## src/rtl/counter_pkg.sv

```systemverilog
// Shared types and helpers for the run/pause/clear/direction counter sequencer.
package counter_pkg;

  typedef enum logic [1:0] {
    ST_IDLE  = 2'd0,
    ST_RUN   = 2'd1,
    ST_PAUSE = 2'd2
  } state_e;

  localparam int DEF_MAX_COUNT = 19;
  localparam int DEF_CNT_W     = 5;

  // One step of the 0..max_cnt ring in the requested direction.
  function automatic int unsigned next_count(input int unsigned cnt,
                                             input logic        dir_down,
                                             input int unsigned max_cnt);
    if (dir_down) begin
      return (cnt == 0) ? max_cnt : cnt - 1;
    end
    return (cnt >= max_cnt) ? 0 : cnt + 1;
  endfunction

endpackage

```

## src/rtl/edge_rise.sv

```systemverilog
// Rising-edge detector for a debounced button level; history tracks the level every
// cycle, so a button held through reset never produces an event.
module edge_rise (
  input  logic clk,
  input  logic rst,
  input  logic d,
  output logic pulse
);

  logic d_q;

  always_ff @(posedge clk) begin
    d_q <= d;
  end

  assign pulse = d & ~d_q & ~rst;

endmodule

```

## src/rtl/counter_ctrl.sv

```systemverilog
// Run/pause/clear/direction sequencer: button edge detection, 3-state FSM, tick
// prescaler and the wrapping 0..MAX_COUNT up/down counter.
module counter_ctrl
  import counter_pkg::*;
#(
  parameter int TICK_DIV  = 50_000_000,
  parameter int MAX_COUNT = DEF_MAX_COUNT,
  parameter int CNT_W     = DEF_CNT_W
) (
  input  logic             clk,
  input  logic             rst,
  input  logic             btn_run,
  input  logic             btn_clr,
  input  logic             btn_dir,
  output logic [CNT_W-1:0] count,
  output logic             running,
  output logic             dir_down,
  output logic             tick,
  output logic             wrap
);

  localparam int DIV_W = (TICK_DIV > 2) ? $clog2(TICK_DIV) : 1;

  logic evt_run, evt_clr, evt_dir;

  edge_rise u_edge_run (.clk(clk), .rst(rst), .d(btn_run), .pulse(evt_run));
  edge_rise u_edge_clr (.clk(clk), .rst(rst), .d(btn_clr), .pulse(evt_clr));
  edge_rise u_edge_dir (.clk(clk), .rst(rst), .d(btn_dir), .pulse(evt_dir));

  state_e           state_q;
  logic [CNT_W-1:0] cnt_q;
  logic [DIV_W-1:0] div_q;
  logic             dir_q, tick_q, wrap_q, running_q;

  logic             tick_d;
  logic [CNT_W-1:0] step_cnt_d;
  logic             step_wrap_d;

  assign tick_d      = (state_q == ST_RUN) && (div_q == DIV_W'(TICK_DIV - 1));
  assign step_cnt_d  = CNT_W'(next_count(32'(cnt_q), dir_q, 32'(MAX_COUNT)));
  assign step_wrap_d = dir_q ? (cnt_q == '0) : (cnt_q == CNT_W'(MAX_COUNT));

  always_ff @(posedge clk) begin
    if (rst) begin
      state_q   <= ST_IDLE;
      cnt_q     <= '0;
      div_q     <= '0;
      dir_q     <= 1'b0;
      tick_q    <= 1'b0;
      wrap_q    <= 1'b0;
      running_q <= 1'b0;
    end else begin
      tick_q <= 1'b0;
      wrap_q <= 1'b0;
      // The step below reads dir_q, so a toggle on a tick edge only affects later steps.
      dir_q  <= dir_q ^ evt_dir;
      if (evt_clr) begin
        state_q   <= ST_IDLE;
        cnt_q     <= '0;
        div_q     <= '0;
        running_q <= 1'b0;
      end else begin
        case (state_q)
          ST_IDLE: begin
            cnt_q <= '0;
            div_q <= '0;
            if (evt_run) begin
              state_q   <= ST_RUN;
              running_q <= 1'b1;
            end
          end
          ST_RUN: begin
            if (tick_d) begin
              div_q  <= '0;
              tick_q <= 1'b1;
              wrap_q <= step_wrap_d;
              cnt_q  <= step_cnt_d;
            end else begin
              div_q <= div_q + DIV_W'(1);
            end
            if (evt_run) begin
              state_q   <= ST_PAUSE;
              running_q <= 1'b0;
            end
          end
          ST_PAUSE: begin
            if (evt_run) begin
              state_q   <= ST_RUN;
              running_q <= 1'b1;
            end
          end
          default: begin
            state_q   <= ST_IDLE;
            running_q <= 1'b0;
          end
        endcase
      end
    end
  end

  assign count    = cnt_q;
  assign running  = running_q;
  assign dir_down = dir_q;
  assign tick     = tick_q;
  assign wrap     = wrap_q;

endmodule

```

## config.mk

```make
export PLATFORM = asap7
export DESIGN_NAME = counter_ctrl
export DESIGN_NICKNAME = d
export VERILOG_FILES = /design/src/rtl/counter_pkg.sv /design/src/rtl/edge_rise.sv /design/src/rtl/counter_ctrl.sv
export SDC_FILE = /design/constraint.sdc
export NUM_CORES = 1
export LEC_CHECK = 0
export BUFFER_PORTS_ARGS = -buffer_cell BUFx2_ASAP7_75t_R
export CORE_ASPECT_RATIO = 0.9
export CORE_MARGIN = 1
export CORE_UTILIZATION = 50
export CORNER = BC
export CTS_CLUSTER_DIAMETER = 30
export DETAILED_ROUTE_END_ITERATION = 16
export PLACE_DENSITY = 0.8
export SKIP_CTS_REPAIR_TIMING = 1
export SLEW_MARGIN = 20
export SYNTH_ARGS = -nofsm -noshare
export SYNTH_HDL_FRONTEND = slang
export SYNTH_SLANG_ARGS = --single-unit
```

## constraint.sdc

```tcl
# times in ps, capacitances in fF
create_clock -name clk -period 300 [get_ports clk]
set_input_delay 45 -clock clk [delete_from_list [all_inputs] [get_ports clk]]
set_output_delay 45 -clock clk [all_outputs]
set_load 10 [all_outputs]
```

==> results of run 1 <==
==> layout by cell type (no fill, tap or decap), drive strengths merged <==
master   n
OR5      6
OR4     16
AO21    10
OA222    1
AO31     1
AND2    10
XOR2     2
AOI21   12
NOR3     4
OR3     18
DFFHQN  39
OAI21    9
AND3    10
OA21    14
OA211    3
OA31     8
NOR2    17
OA22     2
BUF     23
AND5     2
AOI211   3
NAND3    1
XNOR2    2
AOI22    1
AO22     1
AO221    3
OAI22    4
AND4     9
NAND2   10
OR2      9
OA33     1
INV     33
==> how the worst max path moves through the flow <==
stage / startpoint / endpoint / slack [ps] / depth (start not counted)
floorplan: div_q[4]$_SDFFE_PP0P_ / div_q[22]$_SDFFE_PP0P_ / 83 / 7
global placement: div_q[4]$_SDFFE_PP0P_ / div_q[18]$_SDFFE_PP0P_ / 70 / 5
global route: div_q[2]$_SDFFE_PP0P_ / div_q[22]$_SDFFE_PP0P_ / 54 / 5
finish: div_q[4]$_SDFFE_PP0P_ / div_q[22]$_SDFFE_PP0P_ / 62 / 5
CTS: div_q[4]$_SDFFE_PP0P_ / div_q[22]$_SDFFE_PP0P_ / 63 / 5
detailed placement: div_q[4]$_SDFFE_PP0P_ / div_q[24]$_SDFFE_PP0P_ / 67 / 5
==> final cells by class <==
cell class	count	share of cell area, %
timing repair buffer	17	3.48
multi-input combinational	189	56.2
inverter	31	3.68
sequential	39	30.5
clock buffer	6	1.17
clock inverter	2	0.391
tap	58	4.54
==> kinds of logic after synthesis <==
family                 count (synthesis)  share of synthesized area (%)
XOR/XNOR                               4                           1.82
buffers and inverters                 47                           8.05
AND/OR/NAND/NOR                      112                           30.7
AO/OA/AOI/OAI                         73                           27.1
flip-flops                            39                           32.4
==> metrics by stage <==
stage	total power (W)	std cells	utilization (%)
floorplan	0.000236	275	-
CTS	0.000335	342	54.1
global route	0.000341	342	54.1
detailed placement	0.000242	334	53.2
finish	0.000335	342	54.1
global placement	0.000241	334	53.2
==> power groups by stage <==
| stage | logic (W) | clock network, W | registers, W |
|---|---|---|---|
| 5_1_grt | 0.0000348 | 0.000105 | 0.000201 |
| 3_3_place_gp | 0.0000331 | 0 | 0.000208 |
| 2_1_floorplan | 0.0000295 | 0 | 0.000207 |
| 6_report | 0.0000334 | 0.000101 | 0.000201 |
| 3_5_place_dp | 0.0000334 | 0 | 0.000208 |
| 4_1_cts | 0.0000334 | 0.000101 | 0.000201 |
==> metal layers <==
layer  GRT usage, %  up-vias  wire length (um)
M4             1.17       15                46
M5             2.42        0                15
M2             16.8     1354               249
M1                -     1008                 -
M6                0        0                 0
M3             14.7      145               306
M7                0        -                 0
==> sequential cells by signal, summed over array words and instances, names as in the netlist <==
name and count:
count 5, wrap 1, u_edge_dir.d_q 1, u_edge_run.d_q 1, dir_down 1, tick 1
u_edge_clr.d_q 1, div_q 26, state_q 2
==> worst register-to-register path, stage delays in order (launching register included) <==
cell      delay (ps)
DFFHQNx1          51
OR5x1             61
OR2x2             36
OR4x1             33
OR5x1             36
OAI22x1           11
==> summary.md, run 1 <==
| Metric | Value |
|---|---|
| Antenna fix cells | `0` |
| Flop pwr share | `59.9%` |
| Clock share of power | `30.1%` |
| Fillers | `360` |
| Final Cell Area | `37.3 um^2` |
| RD Place Congestion | `0.588` |
| Wire per inst | `1.80 um` |
| Fraction of layout cells with a size suffix above 1 | `27.8%` |
| Pint | `0.000241 W` |
| Worst r2r src | `div_q[4]$_SDFFE_PP0P_` |
| Most common cell in the synthesized netlist | `DFFHQNx1` |
| Final ANT Viol Nets | `0` |
| Die X | `10.8 um` |
| Status | `finished clean` |
| Die height | `9.95 um` |
| Final number of setup-violating endpoints | `0` |
| Largest net degree at the start of global routing | `22` |
| Syn Std Cell Area | `35.2 um^2` |
| NumNets Final | `288` |
| Pwr dens | `8980 nW/um^2` |
| First-pass detailed-route iteration total | `3` |
| Sequential cell area fraction in the yosys report | `32.4%` |
| Grt total ovfl | `0` |
| GRT Util Overall | `7.26%` |
| Critical Path Source Type | `register` |
| Hold Startpoint | `btn_dir` |
| CTS Buffer Depth | `2` |
| R2R Setup Slk | `62 ps` |
| Full die area | `108 um^2` |
| Mapped Nets | `280` |
| Htree depth | `2` |
| WP buf/inv | `0` |
| Worst min path class | `input pin to register` |
| Average size of a mapped cell | `0.128 um^2` |
| Slowest-stage cell, CP | `OR5x1` |
| Most common cell on crit path | `OR5x1` |
| P_sw | `0.0000934 W` |
| Most used DFF post-synth | `DFFHQNx1` |
| Worst-Margin Slew | `97.8 ps` |
| Hpwl dp | `443 um` |
| Period utilization | `79.4%` |
| Relative slew margins | `69.4%` |
| FF-to-FF path depth | `5` |
| Ranking of synthesized cells by area | `DFFHQNx1, OA31x2, OR4x1` |
| Combinational power share | `10.0%` |
| Iteration-0 DRC Markers | `65` |
| WL final | `617 um` |
| Hold path depth | `1` |
| CP arrival | `268 ps` |
| Drt via density | `7.37` |
| CTS tree | `done` |
| Register Area | `11.4 um^2` |
| Hold path endpoint | `u_edge_dir.d_q$_DFF_P_` |
| Root Driver | `BUFx2` |
| Port buffer count | `13` |
| Cells after Synth | `275` |
| Post-DP Area | `36.7 um^2` |
| CP Capture Type | `register` |
| Worst vdd rail ir drop | `2.09 mV` |
| Vias in the first global route | `2328` |
| Clock tree sinks | `39` |
| Fin. max-slew vios | `0` |
| Worst-path clk slew | `28 ps` |
| Rows | `29` |
| Hold WS | `2.57 ps` |
| Commonest cells post-synth | `DFFHQNx1, INVx1, OR3x1, NOR2x1, OR4x1` |
| RSZ-0062 raised after global routing | `false` |
| Starting Density | `51.0%` |
| Vias | `2522` |
| Layout area overhead | `6.02%` |
| Final Hold Viols | `0` |
| Cell taking the most area after synthesis | `DFFHQNx1` |
| Setup_tns | `0 ps` |
| Post-synth top area share | `32.4%` |
| Kind of cell adding the most delay to the critical path | `simple AND/OR/NAND/NOR gates` |
| Switching share of power | `27.9%` |
| Final WS setup | `61.7 ps` |
| Cell leakage power | `21.3 nW` |
| Number of synthesized register bits | `39` |
| Num ports | `14` |
| CP max stage delay | `60 ps` |
| Worst Setup Path Type | `register to register` |
| CP Max Fanout | `9` |
| DRC Markers | `0` |
| Yosys warns | `1` |
| Setup Skew | `3.79 ps` |
| Max-Cap Viols | `0` |
| Crit-path cells | `OR5x1 > OR2x2 > OR4x1 > OR5x1 > OAI22x1` |
| Tmin final | `238 ps` |
| Fmax | `4.20 GHz` |
| Clock Latency Late Sink | `40 ps` |
| Reg2reg end | `div_q[22]$_SDFFE_PP0P_` |
| Yosys cell types | `37` |
| Multi-input gate area | `21.0 um^2` |
| CTS buffer count | `5` |
| First-pass GRT wire length | `1040 um` |
| Async SR Flop Fraction | `0%` |
| Pre-CTS setup slack | `66.7 ps` |
| Total core area | `68.9 um^2` |
| WP data required | `329 ps` |
Note: power is estimated with default switching activity, not from simulation.
==> run 2: changes to the inputs <==
PLACE_DENSITY = 0.83   (was 0.8)
clock period = 206 ps   (was 300 ps; I/O delays follow)
==> run 2 against run 1 <==
Effect of this change:
- power is 69% higher
- fmax is 16% higher
- setup slack worse by 61 ps
- clock skew is 1.6 ps higher
- cell area is 12% higher
- die area stayed put
- critical path type unchanged
==> summary.md, run 2 (same netlist as run 1, synthesis figures left out) <==
| Metric | Value |
|---|---|
| CP Max Fanout | `5 (-4)` |
| WL final | `657 um (+6.5%)` |
| Setup Skew | `5.44 ps (+1.65 ps)` |
| Commonest non-fill, non-tap cell in the layout | `BUFx3` |
| Vias | `2712 (+7.5%)` |
| Fin cells | `386 (+13%)` |
| CP arrival | `234 ps (-34 ps)` |
| M3 wire length | `320 um (+4.6%)` |
| CP Capture Type | `register` |
| Critical Path Source Type | `register` |
| Multi-input gate area | `21.0 um^2 (+0.14%)` |
| Antenna fix cells | `0 (unchanged)` |
| WP buf/inv | `0 (unchanged)` |
| Fraction of layout cells with a size suffix above 1 | `38.7% (+11 points)` |
| Die height | `9.95 um (unchanged)` |
| First-pass GRT wire length | `1070 um (+2.6%)` |
| Reg2reg end | `div_q[22]$_SDFFE_PP0P_` |
| Hold Startpoint | `rst` |
| Hold path endpoint | `dir_down$_SDFF_PP0_` |
| Worst r2r src | `div_q[2]$_SDFFE_PP0P_` |
| NumNets Final | `332 (+15%)` |
| Port buffer count | `13 (unchanged)` |
| Num ports | `14 (unchanged)` |
| Layout area overhead | `18.9%` |
| Root Driver | `BUFx2` |
| Drt via density | `7.03 (-4.7%)` |
| Worst min path class | `input pin to register` |
| RSZ-0062 raised after global routing | `true` |
| Pre-CTS setup slack | `-0.249 ps (-66.9 ps)` |
| GRT Util Overall | `7.43% (+0.17 points)` |
| Uppermost layer routed | `M5` |
| Slowest-stage cell, CP | `OR5x2` |
| Status | `finished clean` |
| Worst-path clk slew | `34 ps (+5 ps)` |
| CTS Buffer Depth | `2 (unchanged)` |
| M4 wire len | `67 um (+46%)` |
| Register Area | `11.4 um^2 (+0.13%)` |
| Fin. max-slew vios | `0 (unchanged)` |
| Die X | `10.8 um (unchanged)` |
| Final ANT Viol Nets | `0 (unchanged)` |
| WP data required | `235 ps (-95 ps)` |
| Placed Cells | `368 (+10%)` |
| FF-to-FF path depth | `5 (unchanged)` |
| Pwr dens | `13500 nW/um^2 (+51%)` |
| Cell leakage power | `27.8 nW (+31%)` |
| Clock share of power | `38.5% (+8.4 points)` |
| Commonest cells after routing, fill and taps aside | `BUFx3, DFFHQNx1, INVx1, BUFx2, OR3x1` |
| Starting Density | `51.0% (unchanged)` |
| Clock Latency Late Sink | `42 ps (+2 ps)` |
| Worst vdd rail ir drop | `4.84 mV (+130%)` |
| Worst-Margin Slew | `55.1 ps (-42.8 ps)` |
| Hpwl dp | `487 um (+9.8%)` |
| DRC Markers | `0 (unchanged)` |
| Largest Register | `div_q` |
| Hold path depth | `3 (+2)` |
| Relative slew margins | `82.8% (+13 points)` |
| CTS tree | `done` |
| Rows | `29 (unchanged)` |
| Htree depth | `2 (unchanged)` |
| CTS buffer count | `5 (unchanged)` |
| Wire per inst | `1.70 um (-5.7%)` |
| Max-Cap Viols | `0 (unchanged)` |
| Grt total ovfl | `0 (unchanged)` |
| Final number of setup-violating endpoints | `0 (unchanged)` |
| Iteration-0 DRC Markers | `97 (+49%)` |
| Combinational power share | `10.2% (+0.2 points)` |
| Total core area | `68.9 um^2 (unchanged)` |
| Max FFs per register | `26 (unchanged)` |
| CP max stage delay | `48 ps (-13 ps)` |
| Kind of cell adding the most delay to the critical path | `simple AND/OR/NAND/NOR gates` |
| Vias in the first global route | `2383 (+2.4%)` |
| Flop pwr share | `51.2% (-8.7 points)` |
| Full die area | `108 um^2 (unchanged)` |
| Final WS setup | `0.929 ps (-60.8 ps)` |
| Pint | `0.000417 W (+73%)` |
| Tmin final | `205 ps (-33.2 ps)` |
| RD Place Congestion | `0.565 (-3.8%)` |
| Setup_tns | `0 ps (unchanged)` |
| Largest net degree at the start of global routing | `21 (-4.5%)` |
| Fillers | `336 (-6.7%)` |
| Period utilization | `99.5% (+20 points)` |
| Fmax | `4.88 GHz (+16%)` |
| P_sw | `0.000148 W (+58%)` |
| DRT M2 WL | `256 um (+2.8%)` |
| Switching share of power | `26.1% (-1.7 points)` |
| Crit-path cells | `OR5x2 > OR2x2 > OR4x1 > OR5x1 > OAI22x1` |
| Worst Setup Path Type | `register to register` |
| Final Hold Viols | `0 (unchanged)` |
| R2R Setup Slk | `0.9 ps (-61 ps)` |
| First-pass detailed-route iteration total | `4 (+1)` |
| Clock tree sinks | `39 (unchanged)` |
==> run 2: power groups by stage <==
stage          Clock, W  Combinational, W  Sequential (W)
3_3_place_gp          0         0.0000542        0.000301
3_5_place_dp          0         0.0000547        0.000301
2_1_floorplan         0         0.0000430        0.000301
6_report       0.000218         0.0000578        0.000290
4_1_cts        0.000217         0.0000548        0.000289
5_1_grt        0.000226         0.0000601        0.000290
==> run 2: per-layer routing <==
| metal | up-vias | GRT usage (%) |
|---|---|---|
| M6 | 0 | 0 |
| M1 | 1096 | - |
| M4 | 15 | 1.94 |
| M5 | 0 | 1.49 |
| M7 | - | 0 |
| M3 | 149 | 14.3 |
| M2 | 1452 | 18.2 |
==> run 2: worst min-delay path: cells and delay by family <==
kind                   cells  cell delay [ps]
buffers and inverters      2               27
AND/OR/NAND/NOR            1                9
==> run 2: final cells by class <==
type                       count  share of cell area (%)
clock buffer                   6                    1.92
clock inverter                 2                   0.942
tap                           58                    4.05
inverter                      31                    3.31
multi-input combinational    189                    50.2
timing repair buffer          61                    12.3
sequential                    39                    27.2
==> run 2: stage by stage <==
stage | total power [W] | utilization (%) | cell area, um^2 | hold WS (ps)
after global placement | 0.000355 | 57.7 | 39.7 | 33.3
after detailed placement | 0.000355 | 57.7 | 39.7 | 33.4
final | 0.000565 | 60.7 | 41.8 | 10.3
after global routing | 0.000576 | 60.7 | 41.8 | 8.11
after CTS | 0.000561 | 59.4 | 40.9 | -14.4
after floorplan | 0.000344 | - | 35.2 | 21.7
==> run 2: worst max path at each step <==
stage / from / endpoint / cells past startpoint
after floorplan: div_q[2]$_SDFFE_PP0P_ / div_q[22]$_SDFFE_PP0P_ / 7
after global placement: div_q[1]$_SDFFE_PP0P_ / div_q[18]$_SDFFE_PP0P_ / 5
after detailed placement: div_q[1]$_SDFFE_PP0P_ / div_q[18]$_SDFFE_PP0P_ / 5
after CTS: div_q[0]$_SDFFE_PP0P_ / div_q[22]$_SDFFE_PP0P_ / 5
after global routing: div_q[2]$_SDFFE_PP0P_ / div_q[22]$_SDFFE_PP0P_ / 5
final: div_q[2]$_SDFFE_PP0P_ / div_q[22]$_SDFFE_PP0P_ / 5
==> run 3: changes to the inputs <==
HOLD_SLACK_MARGIN = 15.0   (was not set)
==> run 3 against run 2 <==
Effect of this change:
- sequential cell count did not move
- sequential share of layout area fell by 0.19 points
- clock-buffer cell count unchanged
- via count rose by 0.59%
- power is essentially flat
- routed wire length up 0.91%
- sequential power about the same
- clock power about the same
- combinational power rose by 3%
- critical path depth unchanged
- cell area increased by 0.70%
==> summary.md, run 3 (same netlist as run 1, synthesis figures left out) <==
| Metric | Value |
|---|---|
| Status | `finished clean` |
| Htree depth | `2 (unchanged)` |
| Iteration-0 DRC Markers | `114 (+18%)` |
| CP Capture Type | `register` |
| CTS Buffer Depth | `2 (unchanged)` |
| CTS tree | `done` |
| Hold path depth | `4 (+1)` |
| Total core area | `68.9 um^2 (unchanged)` |
| Layout area overhead | `19.7%` |
| Hold Startpoint | `rst` |
| Largest Register | `div_q` |
| Full die area | `108 um^2 (unchanged)` |
| Final number of setup-violating endpoints | `0 (unchanged)` |
| Drt via density | `6.99 (-0.44%)` |
| R2R Setup Slk | `1 ps (about the same)` |
| Relative slew margins | `82.3% (-0.52 points)` |
| Die X | `10.8 um (unchanged)` |
| WL final | `663 um (+0.91%)` |
| Worst min path class | `input pin to register` |
| DRT M2 WL | `260 um (+1.6%)` |
| Clock tree sinks | `39 (unchanged)` |
| Grt total ovfl | `0 (unchanged)` |
| Largest net degree at the start of global routing | `21 (unchanged)` |
| Vias in the first global route | `2383 (unchanged)` |
| Pwr dens | `13400 nW/um^2 (-0.67%)` |
| Cell leakage power | `28.0 nW (+0.63%)` |
| Port buffer count | `13 (unchanged)` |
| Clock Latency Late Sink | `42 ps (about the same)` |
| Fin cells | `390 (+1.0%)` |
| Worst vdd rail ir drop | `4.84 mV (about the same)` |
| Worst r2r src | `div_q[2]$_SDFFE_PP0P_` |
| Max-Cap Viols | `0 (unchanged)` |
| Hpwl dp | `487 um (unchanged)` |
| Num ports | `14 (unchanged)` |
| Max FFs per register | `26 (unchanged)` |
| First-pass GRT wire length | `1070 um (unchanged)` |
| M3 wire length | `323 um (+0.94%)` |
| Wire per inst | `1.70 um (-0.12%)` |
| Final ANT Viol Nets | `0 (unchanged)` |
| M4 wire len | `68 um (+1.5%)` |
| Placed Cells | `368 (unchanged)` |
| Fin. max-slew vios | `0 (unchanged)` |
| CP Max Fanout | `5 (unchanged)` |
| Setup_tns | `0 ps (unchanged)` |
| NumNets Final | `336 (+1.2%)` |
| WP data required | `235 ps (about the same)` |
| Worst-path clk slew | `32 ps (about the same)` |
| Tmin final | `205 ps (-0.341 ps)` |
| CP arrival | `233 ps (about the same)` |
| Die height | `9.95 um (unchanged)` |
| Antenna fix cells | `0 (unchanged)` |
| Starting Density | `51.0% (unchanged)` |
| FF-to-FF path depth | `5 (unchanged)` |
| Reg2reg end | `div_q[22]$_SDFFE_PP0P_` |
| Period utilization | `99.4% (-0.17 points)` |
| DRC Markers | `0 (unchanged)` |
| RSZ-0062 raised after global routing | `true` |
| Commonest non-fill, non-tap cell in the layout | `BUFx3` |
| Vias | `2728 (+0.59%)` |
| First-pass detailed-route iteration total | `3 (-1)` |
| Final Hold Viols | `0 (unchanged)` |
| Commonest cells after routing, fill and taps aside | `BUFx3, DFFHQNx1, INVx1, BUFx2, OR3x1` |
| Critical Path Source Type | `register` |
| Setup Skew | `4.75 ps (-0.683 ps)` |
| Root Driver | `BUFx2` |
| GRT Util Overall | `7.43% (unchanged)` |
| Fmax | `4.88 GHz (+0.17%)` |
| Worst-Margin Slew | `56.7 ps (+1.66 ps)` |
| Hold path endpoint | `dir_down$_SDFF_PP0_` |
| Rows | `29 (unchanged)` |
| Fraction of layout cells with a size suffix above 1 | `39.5% (+0.74 points)` |
| RD Place Congestion | `0.565 (unchanged)` |
| Worst Setup Path Type | `register to register` |
| CTS buffer count | `5 (unchanged)` |
## run 3: final cells by class
| class | instances | area, um^2 |
|---|---|---|
| clock buffers | 6 | 0.802 |
| clock inverters | 2 | 0.394 |
| fillers | 334 | 26.8 |
| inverters | 31 | 1.39 |
| multi-input cells | 189 | 21.0 |
| flip-flops and latches | 39 | 11.4 |
| well taps | 58 | 1.69 |
| repair buffers | 65 | 5.45 |
## run 3: how the worst max path moves through the flow
stage / from / endpoint / depth (start not counted)
after global placement: div_q[1]$_SDFFE_PP0P_ / div_q[18]$_SDFFE_PP0P_ / 5
after floorplan: div_q[2]$_SDFFE_PP0P_ / div_q[22]$_SDFFE_PP0P_ / 7
after detailed placement: div_q[1]$_SDFFE_PP0P_ / div_q[18]$_SDFFE_PP0P_ / 5
after global routing: div_q[2]$_SDFFE_PP0P_ / div_q[22]$_SDFFE_PP0P_ / 5
after CTS: div_q[0]$_SDFFE_PP0P_ / div_q[22]$_SDFFE_PP0P_ / 5
final: div_q[2]$_SDFFE_PP0P_ / div_q[22]$_SDFFE_PP0P_ / 5
## run 3: stage by stage
step	util, %	hold slack (ps)	instance area, um^2	worst slack [ps]	total power (W)
2_1_floorplan	-	21.7	35.2	-8.62	0.000344
3_3_place_gp	57.7	33.3	39.7	1.06	0.000355
3_5_place_dp	57.7	33.4	39.7	-0.249	0.000355
4_1_cts	59.4	-14.4	40.9	-1.81	0.000561
5_1_grt	61.1	20.7	42.1	-1.78	0.000578
6_report	61.1	22.6	42.1	1.27	0.000565
## run 3: worst max-delay path, cell delays in order (launching register included)
cell      delay (ps)
DFFHQNx1          42
OR5x2             48
OR2x2             24
OR4x1             30
OR5x1             36
OAI22x1           11
## run 3: routing by layer
layer | up-vias | GRT usage (%) | share of wire, %
M5 | 0 | 1.49 | 1.7
M3 | 158 | 14.3 | 49
M4 | 16 | 1.94 | 10
M6 | 0 | 0 | 0
M1 | 1104 | - | -
M7 | - | 0 | 0
M2 | 1450 | 18.2 | 39
## run 3: power by group
part           switching [W]  internal, W  total [W]
Sequential        0.00000263     0.000287   0.000290
Combinational      0.0000334    0.0000262  0.0000595
Clock               0.000111     0.000106   0.000216
